$ cat config.mk
export PLATFORM = asap7
export DESIGN_NAME = uart_rx_fifo_flat
export DESIGN_NICKNAME = d
export VERILOG_FILES = /design/src/rtl/uart_rx_fifo_if.sv /design/src/rtl/uart_rx_fifo.sv /design/src/flat_wrapper.sv
export SDC_FILE = /design/constraint.sdc
export NUM_CORES = 1
export LEC_CHECK = 0
export ABC_AREA = 1
export BUFFER_PORTS_ARGS = -buffer_cell BUFx3_ASAP7_75t_R
export CAP_MARGIN = 40
export CORE_ASPECT_RATIO = 0.7
export CORE_MARGIN = 1
export CORE_UTILIZATION = 45
export CORNER = BC
export CTS_CLUSTER_DIAMETER = 15
export CTS_CLUSTER_SIZE = 12
export DETAILED_ROUTE_END_ITERATION = 12
export PLACE_DENSITY = 0.66
export SETUP_SLACK_MARGIN = 2.0
export SLEW_MARGIN = 15
export SYNTH_ARGS = -nofsm -noshare
export SYNTH_HDL_FRONTEND = slang
export SYNTH_SLANG_ARGS = --single-unit
$ cat constraint.sdc
# times in ps, capacitances in fF
create_clock -name clk -period 410 [get_ports clk]
set_input_delay 82 -clock clk [delete_from_list [all_inputs] [get_ports clk]]
set_output_delay 82 -clock clk [all_outputs]
set_load 2 [all_outputs]
$ cat src/rtl/uart_rx_fifo_if.sv
// Consumer-side handshake of the UART receiver: show-ahead FIFO head plus
// per-entry error flags, popped with valid/ready.
interface uart_rx_fifo_if #(
    parameter int DATA_BITS = 8
);
    logic [DATA_BITS-1:0] dout;
    logic                 data_valid;
    logic                 data_ready;
    logic                 parity_error;
    logic                 framing_error;

    modport master (
        output dout, data_valid, parity_error, framing_error,
        input  data_ready
    );

    modport slave (
        input  dout, data_valid, parity_error, framing_error,
        output data_ready
    );
endinterface

$ cat src/rtl/uart_rx_fifo.sv
// Parametrised async serial receiver: 16x oversampling, 3-sample majority vote,
// configurable data/parity/stop bits, received words queued in a show-ahead FIFO.
module uart_rx_fifo #(
    parameter int CLK_FREQUENCY = 100000000,
    parameter int BAUD_RATE     = 19200,
    parameter int DATA_BITS     = 8,
    parameter int PARITY_EN     = 1,
    parameter int STOP_BITS     = 1,
    parameter int FIFO_DEPTH    = 4
) (
    input  logic           clk,
    input  logic           rst,
    input  logic           rx_in,
    input  logic           odd,
    uart_rx_fifo_if.master m_if,
    output logic           overrun,
    output logic           busy
);
    localparam int TICK_DIV = CLK_FREQUENCY / (BAUD_RATE * 16);
    localparam int TW       = (TICK_DIV > 1) ? $clog2(TICK_DIV) : 1;
    localparam int AW       = $clog2(FIFO_DEPTH);
    localparam int CW       = AW + 1;
    localparam int EW       = DATA_BITS + 2;

    typedef enum logic [2:0] {
        S_IDLE, S_START, S_DATA, S_PARITY, S_STOP, S_PUSH
    } state_t;

    state_t               r_state, w_state_next;
    logic                 r_sync1, r_sync2, w_rxs;
    logic [TW-1:0]        r_tick_cnt;
    logic [3:0]           r_samp_cnt;
    logic [1:0]           r_samp;
    logic                 w_tick, w_decide, w_bit;
    logic [DATA_BITS-1:0] r_data;
    logic [3:0]           r_bit_cnt;
    logic                 r_stop_cnt;
    logic                 r_perr, r_ferr;

    logic [EW-1:0]        r_mem [FIFO_DEPTH];
    logic [AW-1:0]        r_wr_ptr, r_rd_ptr;
    logic [CW-1:0]        r_count;
    logic                 r_overrun;
    logic                 w_push, w_pop, w_wr, w_full, w_valid;
    logic [EW-1:0]        w_entry, w_head;

    // NOTE: sequential state always uses non-blocking assignments so every flop
    // samples the pre-edge values, independent of block evaluation order.
    always_ff @(posedge clk or posedge rst) begin
        if (rst) begin
            r_sync1 <= 1'b1;
            r_sync2 <= 1'b1;
        end else begin
            r_sync1 <= rx_in;
            r_sync2 <= r_sync1;
        end
    end
    assign w_rxs = r_sync2;

    // Bit timing restarts from zero on every start edge.
    always_ff @(posedge clk or posedge rst) begin
        if (rst) begin
            r_tick_cnt <= '0;
            r_samp_cnt <= '0;
            r_samp     <= '0;
        end else if (r_state == S_IDLE) begin
            r_tick_cnt <= '0;
            r_samp_cnt <= '0;
        end else begin
            r_tick_cnt <= w_tick ? '0 : r_tick_cnt + TW'(1);
            if (w_tick) begin
                r_samp_cnt <= r_samp_cnt + 4'd1;
                if (r_samp_cnt == 4'd7) r_samp[0] <= w_rxs;
                if (r_samp_cnt == 4'd8) r_samp[1] <= w_rxs;
            end
        end
    end

    assign w_tick   = (r_state != S_IDLE) && (r_tick_cnt == TW'(TICK_DIV - 1));
    assign w_decide = w_tick && (r_samp_cnt == 4'd9);
    assign w_bit    = (r_samp[0] & r_samp[1]) | (r_samp[0] & w_rxs) | (r_samp[1] & w_rxs);

    always_ff @(posedge clk or posedge rst) begin
        if (rst) r_state <= S_IDLE;
        else     r_state <= w_state_next;
    end

    // NOTE: the next state gets its default before the case so no path leaves it
    // unassigned, which would otherwise infer a latch.
    always_comb begin
        w_state_next = r_state;
        unique case (r_state)
            S_IDLE:   if (!w_rxs) w_state_next = S_START;
            S_START:  if (w_decide) w_state_next = w_bit ? S_IDLE : S_DATA;
            S_DATA:   if (w_decide && r_bit_cnt == 4'(DATA_BITS - 1))
                          w_state_next = (PARITY_EN != 0) ? S_PARITY : S_STOP;
            S_PARITY: if (w_decide) w_state_next = S_STOP;
            S_STOP:   if (w_decide && r_stop_cnt == 1'(STOP_BITS - 1))
                          w_state_next = S_PUSH;
            S_PUSH:   w_state_next = S_IDLE;
            default:  w_state_next = S_IDLE;
        endcase
    end

    always_ff @(posedge clk or posedge rst) begin
        if (rst) begin
            r_data     <= '0;
            r_bit_cnt  <= '0;
            r_stop_cnt <= 1'b0;
            r_perr     <= 1'b0;
            r_ferr     <= 1'b0;
        end else if (w_decide) begin
            unique case (r_state)
                S_START: begin
                    r_bit_cnt  <= '0;
                    r_stop_cnt <= 1'b0;
                    r_perr     <= 1'b0;
                    r_ferr     <= 1'b0;
                end
                S_DATA: begin
                    r_data    <= {w_bit, r_data[DATA_BITS-1:1]};
                    r_bit_cnt <= r_bit_cnt + 4'd1;
                end
                S_PARITY: r_perr <= (w_bit != (^r_data ^ odd));
                S_STOP: begin
                    if (!w_bit) r_ferr <= 1'b1;
                    r_stop_cnt <= r_stop_cnt + 1'b1;
                end
                default: ;
            endcase
        end
    end

    assign w_push  = (r_state == S_PUSH);
    assign w_valid = (r_count != '0);
    assign w_full  = (r_count == CW'(FIFO_DEPTH));
    assign w_pop   = w_valid && m_if.data_ready;
    assign w_wr    = w_push && (!w_full || w_pop);
    assign w_entry = {r_data, r_perr, r_ferr};

    // NOTE: storage is not reset; entries are only observable through w_valid,
    // so clearing them would add reset fan-out for no functional gain.
    always_ff @(posedge clk) begin
        if (w_wr) r_mem[r_wr_ptr] <= w_entry;
    end

    always_ff @(posedge clk or posedge rst) begin
        if (rst) begin
            r_wr_ptr  <= '0;
            r_rd_ptr  <= '0;
            r_count   <= '0;
            r_overrun <= 1'b0;
        end else begin
            if (w_wr)  r_wr_ptr <= r_wr_ptr + AW'(1);
            if (w_pop) r_rd_ptr <= r_rd_ptr + AW'(1);
            if (w_wr && !w_pop)      r_count <= r_count + CW'(1);
            else if (!w_wr && w_pop) r_count <= r_count - CW'(1);
            r_overrun <= w_push && !w_wr;
        end
    end

    assign w_head             = r_mem[r_rd_ptr];
    assign m_if.data_valid    = w_valid;
    assign m_if.dout          = w_valid ? w_head[EW-1:2] : '0;
    assign m_if.parity_error  = w_valid & w_head[1];
    assign m_if.framing_error = w_valid & w_head[0];
    assign overrun            = r_overrun;
    assign busy               = (r_state != S_IDLE);
endmodule

$ cat src/flat_wrapper.sv
// flat-port wrapper written by rule: the top's interface ports become plain ports
module uart_rx_fifo_flat 
#(
    parameter int CLK_FREQUENCY = 100000000,
    parameter int BAUD_RATE     = 19200,
    parameter int DATA_BITS     = 8,
    parameter int PARITY_EN     = 1,
    parameter int STOP_BITS     = 1,
    parameter int FIFO_DEPTH    = 4
)
  (clk, rst, rx_in, odd, overrun, busy, m_if_dout, m_if_data_valid, m_if_parity_error, m_if_framing_error, m_if_data_ready);
  uart_rx_fifo_if #(.DATA_BITS(DATA_BITS)) m_if_i ();
  input  logic clk;
  input  logic rst;
  input  logic rx_in;
  input  logic odd;
  output logic overrun;
  output logic busy;
  output wire logic [$bits(m_if_i.dout)-1:0] m_if_dout;
  output wire logic [$bits(m_if_i.data_valid)-1:0] m_if_data_valid;
  output wire logic [$bits(m_if_i.parity_error)-1:0] m_if_parity_error;
  output wire logic [$bits(m_if_i.framing_error)-1:0] m_if_framing_error;
  input wire logic [$bits(m_if_i.data_ready)-1:0] m_if_data_ready;
  assign m_if_dout = m_if_i.dout;
  assign m_if_data_valid = m_if_i.data_valid;
  assign m_if_parity_error = m_if_i.parity_error;
  assign m_if_framing_error = m_if_i.framing_error;
  assign m_if_i.data_ready = m_if_data_ready;
  uart_rx_fifo #(.CLK_FREQUENCY(CLK_FREQUENCY), .BAUD_RATE(BAUD_RATE), .DATA_BITS(DATA_BITS), .PARITY_EN(PARITY_EN), .STOP_BITS(STOP_BITS), .FIFO_DEPTH(FIFO_DEPTH)) u_core (.clk(clk), .rst(rst), .rx_in(rx_in), .odd(odd), .m_if(m_if_i), .overrun(overrun), .busy(busy));
endmodule
$ cat asap7_excerpts/config.mk
# Some lines of asap7/config.mk
# The design's config.mk overrides what is set with ?=.
export DONT_USE_CELLS          = *x1p*_ASAP7* *xp*_ASAP7*
export DONT_USE_CELLS          += SDF* ICG*
export IO_PLACER_H             ?= M4
export IO_PLACER_V             ?= M5
export PLACE_DENSITY ?= 0.60
export MIN_ROUTING_LAYER       ?= M2
export MIN_CLK_ROUTING_LAYER   ?= M4
export MAX_ROUTING_LAYER       ?= M7
$ cat asap7_excerpts/tech.lef
# Some lines of asap7/lef/asap7_tech_1x_201209.lef
LAYER M2
  TYPE ROUTING ;
  DIRECTION HORIZONTAL ;
  WIDTH 0.018 ;
  PITCH 0.045 0.036 ;
END M2
LAYER M3
  TYPE ROUTING ;
  DIRECTION VERTICAL ;
  PITCH 0.036 ;
  WIDTH 0.018 ;
END M3
LAYER M4
  TYPE ROUTING ;
  DIRECTION HORIZONTAL ;
  PITCH 0.048 ;
  WIDTH 0.024 ;
END M4
LAYER M5
  TYPE ROUTING ;
  DIRECTION VERTICAL ;
  PITCH 0.048 ;
  WIDTH 0.024 ;
END M5
LAYER M6
  TYPE ROUTING ;
  DIRECTION HORIZONTAL ;
  PITCH 0.064 ;
  WIDTH 0.032 ;
END M6
LAYER M7
  TYPE ROUTING ;
  DIRECTION VERTICAL ;
  PITCH 0.064 ;
  WIDTH 0.032 ;
  TYPE ROUTING ;
  DIRECTION VERTICAL ;
END M7
# Some lines of asap7/lef/asap7sc7p5t_28_R_1x_220121a.lef
SITE asap7sc7p5t
  CLASS CORE ;
  SIZE 0.054 BY 0.270 ;
END asap7sc7p5t
$ cat asap7_excerpts/setRC.tcl
# Some lines of asap7/setRC.tcl
# Resistance in kohm and capacitance in fF, per um of wire. Final timing uses extracted values instead.
set_layer_rc -layer M2 -resistance 4.62311E-02 -capacitance 1.84542E-01
set_layer_rc -layer M3 -resistance 3.63251E-02 -capacitance 1.53955E-01
set_layer_rc -layer M4 -resistance 2.03083E-02 -capacitance 1.89434E-01
set_layer_rc -layer M5 -resistance 1.93005E-02 -capacitance 1.71593E-01
set_layer_rc -layer M6 -resistance 1.18619E-02 -capacitance 1.76146E-01
set_layer_rc -layer M7 -resistance 1.25311E-02 -capacitance 1.47030E-01
set_wire_rc -signal -resistance 3.23151E-02 -capacitance 1.73323E-01
set_wire_rc -clock -resistance 5.13971E-02 -capacitance 1.44549E-01
$ cat asap7_excerpts/cells.lib
/* Parts of the Liberty data used for synthesis and timing (excerpt, values as in the source).
   Cells: for some kinds of gate, the type with the most instances after synthesis. It also covers
   part of the worst setup path after layout. Some of that path's arcs have their delay table, with
   only the index points near the path's slews and loads. Units and nominal conditions, the same in
   each file, are given once. Everything else is left out. */
/* asap7/lib/NLDM/asap7sc7p5t_AO_RVT_FF_nldm_211120.lib.gz */
library (asap7sc7p5t_AO_RVT_FF_nldm_211120) {
  delay_model : table_lookup;
  capacitive_load_unit (1,ff);
  leakage_power_unit : "1pW";
  time_unit : "1ps";
  voltage_unit : "1V";
  nom_temperature : 0;
  nom_voltage : 0.77;
  operating_conditions (PVT_0P77V_0C) {
    process : 1;
    temperature : 0;
    voltage : 0.77;
  }
  lu_table_template (delay_template_7x7_x1) {
    variable_1 : input_net_transition;
    variable_2 : total_output_net_capacitance;
  }
  cell (AO21x1_ASAP7_75t_R) {
    area : 0.08748;
    pin (Y) {
      direction : output;
      function : "(A1 * A2) + (B)";
      timing () {
        related_pin : "A1";
        timing_sense : positive_unate;
        timing_type : combinational;
        cell_fall (delay_template_7x7_x1) {
          index_1 ("80, 160");
          index_2 ("0.72, 1.44");
          values ( \
            "28.8652, 31.261", \
            "37.7409, 40.306" \
          );
        }
      }
    }
    pin (A1) {
      direction : input;
      capacitance : 0.620008;
    }
    pin (A2) {
      direction : input;
      capacitance : 0.634173;
    }
    pin (B) {
      direction : input;
      capacitance : 0.634463;
    }
  }
  cell (AOI21x1_ASAP7_75t_R) {
    area : 0.11664;
    leakage_power () {
      value : 80.7926;
    }
    pin (Y) {
      direction : output;
      function : "(!A1 * !B) + (!A2 * !B)";
    }
    pin (A1) {
      direction : input;
      capacitance : 1.23979;
    }
    pin (A2) {
      direction : input;
      capacitance : 1.08977;
    }
    pin (B) {
      direction : input;
      capacitance : 1.24162;
    }
  }
}
/* asap7/lib/NLDM/asap7sc7p5t_INVBUF_RVT_FF_nldm_220122.lib.gz */
library (asap7sc7p5t_INVBUF_RVT_FF_nldm_211120) {
  lu_table_template (delay_template_7x7_x1) {
    variable_1 : input_net_transition;
    variable_2 : total_output_net_capacitance;
  }
  cell (BUFx3_ASAP7_75t_R) {
    area : 0.08748;
    pin (Y) {
      direction : output;
      function : "A";
      timing () {
        related_pin : "A";
        timing_sense : positive_unate;
        timing_type : combinational;
        cell_rise (delay_template_7x7_x1) {
          index_1 ("10, 20, 40");
          index_2 ("1.44, 2.88, 5.76, 11.52, 23.04");
          values ( \
            "13.1278, 14.7776, 17.6644, 22.9715, 33.2555", \
            "15.8255, 17.495, 20.3944, 25.6585, 35.9459", \
            "19.397, 21.1285, 24.0605, 29.4169, 39.6587" \
          );
        }
      }
    }
    pin (A) {
      direction : input;
      capacitance : 0.693513;
    }
  }
  cell (INVx1_ASAP7_75t_R) {
    area : 0.04374;
    leakage_power () {
      value : 32.6162;
    }
    pin (Y) {
      direction : output;
      function : "!A";
      timing () {
        related_pin : "A";
        timing_sense : negative_unate;
        timing_type : combinational;
        cell_fall (delay_template_7x7_x1) {
          index_1 ("10, 20, 40");
          index_2 ("11.52, 23.04, 46.08");
          values ( \
            "31.2557, 57.8164, 110.967", \
            "34.4354, 61.0358, 114.182", \
            "40.9069, 67.4718, 120.526" \
          );
        }
      }
    }
    pin (A) {
      direction : input;
      capacitance : 0.683716;
    }
  }
}
/* asap7/lib/NLDM/asap7sc7p5t_SIMPLE_RVT_FF_nldm_211120.lib.gz */
library (asap7sc7p5t_SIMPLE_RVT_FF_nldm_250407) {
  cell (NOR2x1_ASAP7_75t_R) {
    area : 0.08748;
    cell_leakage_power : 45.8729;
    leakage_power () {
      value : 45.8729;
    }
    pin (Y) {
      direction : output;
      function : "(!A * !B)";
    }
    pin (A) {
      direction : input;
      capacitance : 1.08944;
    }
    pin (B) {
      direction : input;
      capacitance : 1.10419;
    }
  }
}
/* asap7/lib/NLDM/asap7sc7p5t_SEQ_RVT_FF_nldm_220123.lib */
library (asap7sc7p5t_SEQ_RVT_FF_nldm_220123) {
  lu_table_template (delay_template_7x7) {
    variable_1 : input_net_transition;
    variable_2 : total_output_net_capacitance;
  }
  cell (DFFASRHQNx1_ASAP7_75t_R) {
    area : 0.37908;
    leakage_power () {
      value : 190.671;
    }
    pin (QN) {
      direction : output;
      function : "IQN";
      timing () {
        related_pin : "CLK";
        timing_sense : non_unate;
        timing_type : rising_edge;
        cell_rise (delay_template_7x7) {
          index_1 ("5, 10, 20");
          index_2 ("0.72, 1.44, 2.88");
          values ( \
            "36.9439, 40.4758, 46.3054", \
            "38.459, 42.001, 47.8334", \
            "41.1668, 44.7092, 50.5411" \
          );
        }
      }
    }
    pin (CLK) {
      direction : input;
      capacitance : 0.503152;
    }
    pin (D) {
      direction : input;
      capacitance : 0.623429;
    }
    pin (RESETN) {
      direction : input;
      capacitance : 0.802909;
    }
    pin (SETN) {
      direction : input;
      capacitance : 1.16446;
    }
    ff (IQN,IQNN) {
      clear : "!SETN";
      clocked_on : "CLK";
      next_state : "!D";
      preset : "!RESETN";
    }
  }
}
# == Word level (Yosys, flattened, before mapping) ==
# Memories as Yosys holds them, arrays and structs flattened.
# Index checks and enable logic that the tools add are counted.
# word_totals
output_inout_bits,13
ram_bits,40
in_bits,5
memories,1
word_cells,104
regBits,43
# mem_list
name,words,word_bits,rd,rd_clocked_by_memory_dff,wr,line_no,rtl
u_core.r_mem,4,10,1,0,1,uart_rx_fifo.sv:40,logic [EW-1:0] r_mem [FIFO_DEPTH];
# op_classes
n_reduce_logical,30
n_eq_ne,18
mux,21
addsub,8
bitwise,10
# op_table
cell,count
3-bit two-way mux,7
9-bit two-way mux,2
3-bit case mux with 5 select lines,1
2-bit nonzero test,5
9-bit by 1-bit adder with 9-bit output (second input constant),1
3-bit == test (second input constant),3
9-bit == test (second input constant),1
1-bit logical AND,9
3-bit AND reduction,3
4-bit by 1-bit adder with 4-bit output (second input constant),2
4-bit by 3-bit == test with 1-bit output (second input constant),2
4-bit == test (second input constant),2
4-bit two-way mux,2
8-bit two-way mux,1
2-bit by 1-bit inequality test with 1-bit output (second input constant),4
4-bit case mux with 2 select lines,1
2-bit AND reduction,4
8-bit XOR reduction,1
3-bit by 2-bit == test with 1-bit output (second input constant),2
1-bit case mux with 2 select lines,3
3-bit nonzero test,2
1-bit AND,5
5-bit AND reduction,1
2-bit by 1-bit adder with 2-bit output (second input constant),2
other kinds (14),21

# == Logic depth before layout (Yosys ltp) ==
# depth
word_depth,8
mapped_depth,10
ltp_nobuf,8

# == Worst setup path after synthesis ==
# Ideal clock, no wire load.
# synth_path
kind,reg-to-output
start,register u_core.r_count[0]
end,output port m_if_dout[0]
stages_incl_launch_ff,5
arrival_time_ps,134.1
n_path_buf,1
path_slack_ps,193.9
path_cell_list,DFFASRHQNx1 NAND2x1 NOR2x1 BUFx2 AOI21x1
# synth_via
elab_chain_cells,2
# synth_rtl
item,line_no,rtl
start: declaration,uart_rx_fifo.sv:42,logic [CW-1:0] r_count;
start signal: assignment,uart_rx_fifo.sv:156,if (w_wr && !w_pop) r_count <= r_count + CW'(1);
start signal: assignment,uart_rx_fifo.sv:157,else if (!w_wr && w_pop) r_count <= r_count - CW'(1);
3-bit nonzero test,uart_rx_fifo.sv:135,assign w_valid = (r_count != '0);
8-bit two-way mux,uart_rx_fifo.sv:164,assign m_if.dout = w_valid ? w_head[EW-1:2] : '0;
end: declaration,flat_wrapper.sv:19,output wire logic [$bits(m_if_i.dout)-1:0] m_if_dout;
# No other way between the ends.

# == Worst setup path after layout ==
# layout_path
start,register u_core.r_rd_ptr[1]
end,output port m_if_parity_error
# layout_via
elab_chain_cells,2
# layout_rtl
item,line_no,rtl
start: declaration,uart_rx_fifo.sv:41,"logic [AW-1:0] r_wr_ptr, r_rd_ptr;"
start signal: assignment,uart_rx_fifo.sv:155,if (w_pop) r_rd_ptr <= r_rd_ptr + AW'(1);
memory read 4 x 10 bit,-,
1-bit AND,uart_rx_fifo.sv:165,assign m_if.parity_error = w_valid & w_head[1];
end: declaration,flat_wrapper.sv:21,output wire logic [$bits(m_if_i.parity_error)-1:0] m_if_parity_error;
# No other way between the ends.

# == Use of the excerpt's cells after synthesis ==
# synth_cells_by_type
lib_cell,count,area_um2
NOR2x1,69,6.036
AOI21x1,59,6.882
AO21x1,53,4.636
INVx1,50,2.187
DFFASRHQNx1,43,16.300
BUFx3,5,0.437
other types (23),179,26.988
total,458,63.467

# == Slew, load and delay along the final worst setup path ==
# With extracted wires. A load is pins plus wire; the timer also models wire resistance, so a delay can differ from the table's value at that load.
# layout_path_start
kind,reg-to-output
launch_clk_at_ps,46.3
# layout_path_arcs
lib_cell,pins,edges,wire_delay_in_ps,input_slew_ps,output_load_fF,arc_delay_ps
DFFASRHQNx1,CLK -> QN,rise -> rise,0.0,17.7,0.83,41.0
BUFx3,A -> Y,rise -> rise,0.1,13.9,15.91,26.0
INVx1,A -> Y,rise -> fall,2.9,38.6,16.20,50.3
AO21x1,A1 -> Y,fall -> fall,0.5,88.6,0.89,30.4
AO21x1,B -> Y,fall -> fall,0.1,9.8,1.42,18.1
AOI21x1,A2 -> Y,fall -> rise,0.2,11.2,1.21,10.3
BUFx3,A -> Y,rise -> rise,0.2,26.5,2.20,17.8
# layout_capture
arrival_time_ps,244.4
required_ps,328.0
path_slack_ps,83.6

==> summary.md <==
| Metric | Value |
|---|---|
| Total Routed Length | approximately 1100 µm |
| Setup violators final | 0 |
| Cell variety after synth | 29 |
| FF-to-FF setup slack | ~130 ps |
| Row count | 36 |
| Final ANT Viol Nets | 0 |
| Number of buffers created by CTS | 9 |
| Cells after Synth | between 400 and 500 |
| Worst endpoint required time | ~330 ps |
| Worst-Margin Slew | 167.6 ps |
| PortBufs | 17 |
| Crit path max fanout | 21 |
| Routed wire length per instance | roughly 1.8 µm |
| Outcome | complete, no violations |
| Pwr Density | 11230 nW/µm² |
| Clk slew on worst S/H paths | roughly 19 ps |
| R2R depth | 6 |
| Hold-fix buffers, CTS | 0 |
| Max Buffers Root-to-Sink | 2 |
| GR Util All Layers | 0.07097 |
| Full die area | approximately 190 µm² |
| RSZ-0062 raised after global routing | false |
| Crit path kind | reg2out |
| Register area | about 28 µm² |
| FMAX | slightly above 3000 MHz |
| Later-pin clock latency in the skew report | 48 ps |
| CTS tree | done |
| Top cells by area, synth | DFFASRHQNx1 26%, DFFHQNx1 18%, AOI21x1 11%, NOR2x1 9.5%, AO21x1 7.3% |
| M2 Wirelength | 481 µm |
| Area of the mapped netlist | between 60 and 70 µm² |
| Vias post-DR | ~4000 |
| Wire length on M3 | roughly 470 µm |
| Root buffer selected by CTS | BUFx4 |
| Most common cell after layout, fill and taps aside | NOR2x1 |
| Crit path DAT | around 240 ps |
| Tmin final | between 300 and 400 ps |
| Setup slack after layout | 83.58 ps |
| Worst R2R Start | u_core.r_state[0] |
| DR pass1 iterations | 4 |
| Initial Utilization | 0.4615 |
| Detailed-route DRC error count | 0 |
| Clk sinks | 83 |
| Sequential share of the synthesized area | 0.4406 |
| Post-Syn Area per Cell | between 0.1 and 0.15 µm² |
| Post-DP HPWL | approximately 800 µm |
| Warnings from Yosys | 1 |
| Final Hold Fails | 0 |
| Synth-to-Final Area Change | 10.29% |
| H-tree Lvls | 3 |
| Area of the core region | 137.5 µm² |
| Max_slew headroom | 0.4762 |
| Ant. Diodes | 0 |
| CP endpoint kind | output port |
| Multi-input gate area in the final layout | 31.61 µm² |
| Vias in the first global route | 3529 |
| NumNets Final | 519 |
| Worst slack at placement | 134.9 ps |
| Util after Layout | 0.5090 |
| Worst setup SP type | flip-flop |
| Post-synth top area cell | DFFASRHQNx1 |
| Io pins | 18 |
| Die Ht | 11.94 µm |
| Worst Clk Skew | 3.130 ps |
| Synth top area share | 0.2568 |
| Reg2reg end | u_core.r_mem[1][1] |
| Max_cap viols | 0 |
| Maximum vdd ir drop | 3.571 mV |
| M4 WL | around 89 µm |
| Largest net degree at the start of global routing | 22 |
| Static leakage | 39.03 nW |
| GPL Wtd Cong | between 0.5 and 0.6 |
| #FFs+latches synth | just over 80 |
| Setup Buffers After CTS | 0 |
| Routed vias/inst | about 6.7 |
| Hold crit path type | in2async |
| Crit share post-route | 0.7962 |
| Initial DRC count | just over 80 |
| Grt ovf | 0 |
| Fillers | between 600 and 700 |
| First-pass GRT wire length | approximately 1800 µm |
| Max-slew violations | 0 |
| Share of cells above drive strength 1 | 0.1561 |
| Fin Setup TNS | 0 ps |
| Number of cells upsized or downsized after cts | 0 |
| Final Power | 0.7859 mW |
| Die X | about 16 µm |
| Commonest cells after routing, fill and taps aside | 69 x NOR2x1, 59 x AOI21x1, 53 x AO21x1 |
==> sequential cells by signal, indices dropped and copies added (netlist names), 3 cells and up <==
register	count
u_core.r_mem	40
u_core.r_tick_cnt	9
u_core.r_data	8
u_core.r_bit_cnt	4
u_core.r_samp_cnt	4
u_core.r_count	3
u_core.r_state	3
==> logic make-up (layout without fill, tap and decap cells) <==
logic type | after synthesis | in the layout | share of synthesized area
AO/OA/AOI/OAI | 135 | 135 | 0.2212
XOR/XNOR | 20 | 20 | 0.05054
adder cells (fa/ha/maj) | 1 | 1 | 0.002068
buffers and inverters | 69 | 88 | 0.06065
flip-flops | 83 | 83 | 0.4406
other | 1 | 43 | 0.0006892
AND/OR/NAND/NOR | 149 | 149 | 0.2242
==> critical path, stage by stage (launching register included) <==
cell and delay (ps):
DFFASRHQNx1 41, BUFx3 26, INVx1 50, AO21x1 30
AO21x1 18, AOI21x1 10, BUFx3 18
==> cells in the mapped netlist, drive strengths merged <==
cell type  instances
AND2               4
AND3              14
AND4               1
AO21              59
AOI21             59
BUF               18
DFFASRHQN         43
DFFHQN            40
INV               51
MAJ                1
NAND2             39
NAND3              8
NOR2              72
NOR3               3
OA21               5
OAI21             12
OR2                2
OR3                4
OR4                2
TIEHI              1
XNOR2              5
XOR2              15
==> through the flow <==
stage	instance area, µm²	hold WS [ps]	cells
floorplan	65.30	30.83	500
global placement	67.49	32.14	573
detailed placement	67.87	32.39	575
CTS	70.00	28.66	591
global route	70.00	26.83	591
finish	70.00	29.74	591
==> worst max path at each step <==
| stage | from | cells after the start | slack [ps] | end |
|---|---|---|---|---|
| floorplan | u_core.r_count[0] | 4 | 194 | m_if_dout[0] |
| global placement | m_if_data_ready | 7 | 139 | u_core.r_mem[1][6] |
| detailed placement | u_core.r_rd_ptr[1] | 6 | 135 | m_if_parity_error |
| CTS | u_core.r_rd_ptr[1] | 6 | 82 | m_if_parity_error |
| global route | u_core.r_rd_ptr[1] | 6 | 73 | m_if_parity_error |
| finish | u_core.r_rd_ptr[1] | 6 | 84 | m_if_parity_error |
==> final cells by class <==
class,count,area share
flip-flops and latches,83,0.3995
well taps,72,0.02999
repair buffers,21,0.02916
clock buffers,12,0.02666
multi-input cells,305,0.4516
clock inverters,4,0.003749
inverters,51,0.03249
tie cells,43,0.02687
==> where the power goes <==
group	leakage, nW	switching [mW]	internal [mW]
Clock	1.80	0.108	0.125
Combinational	27.7	0.135	0.141
Sequential	9.50	0.0150	0.262
Total	39.0	0.258	0.528
==> per-layer routing <==
metal | share of wire | vias to the layer above | global-route usage
M3 | 0.44 | 159 | 0.1229
M5 | 0.018 | 0 | 0.01475
M7 | 0 | - | 0
M6 | 0 | 0 | 0
M1 | - | 1547 | -
M2 | 0.46 | 2228 | 0.1877
M4 | 0.084 | 20 | 0.02387
Power figures use the tool's default switching activity.
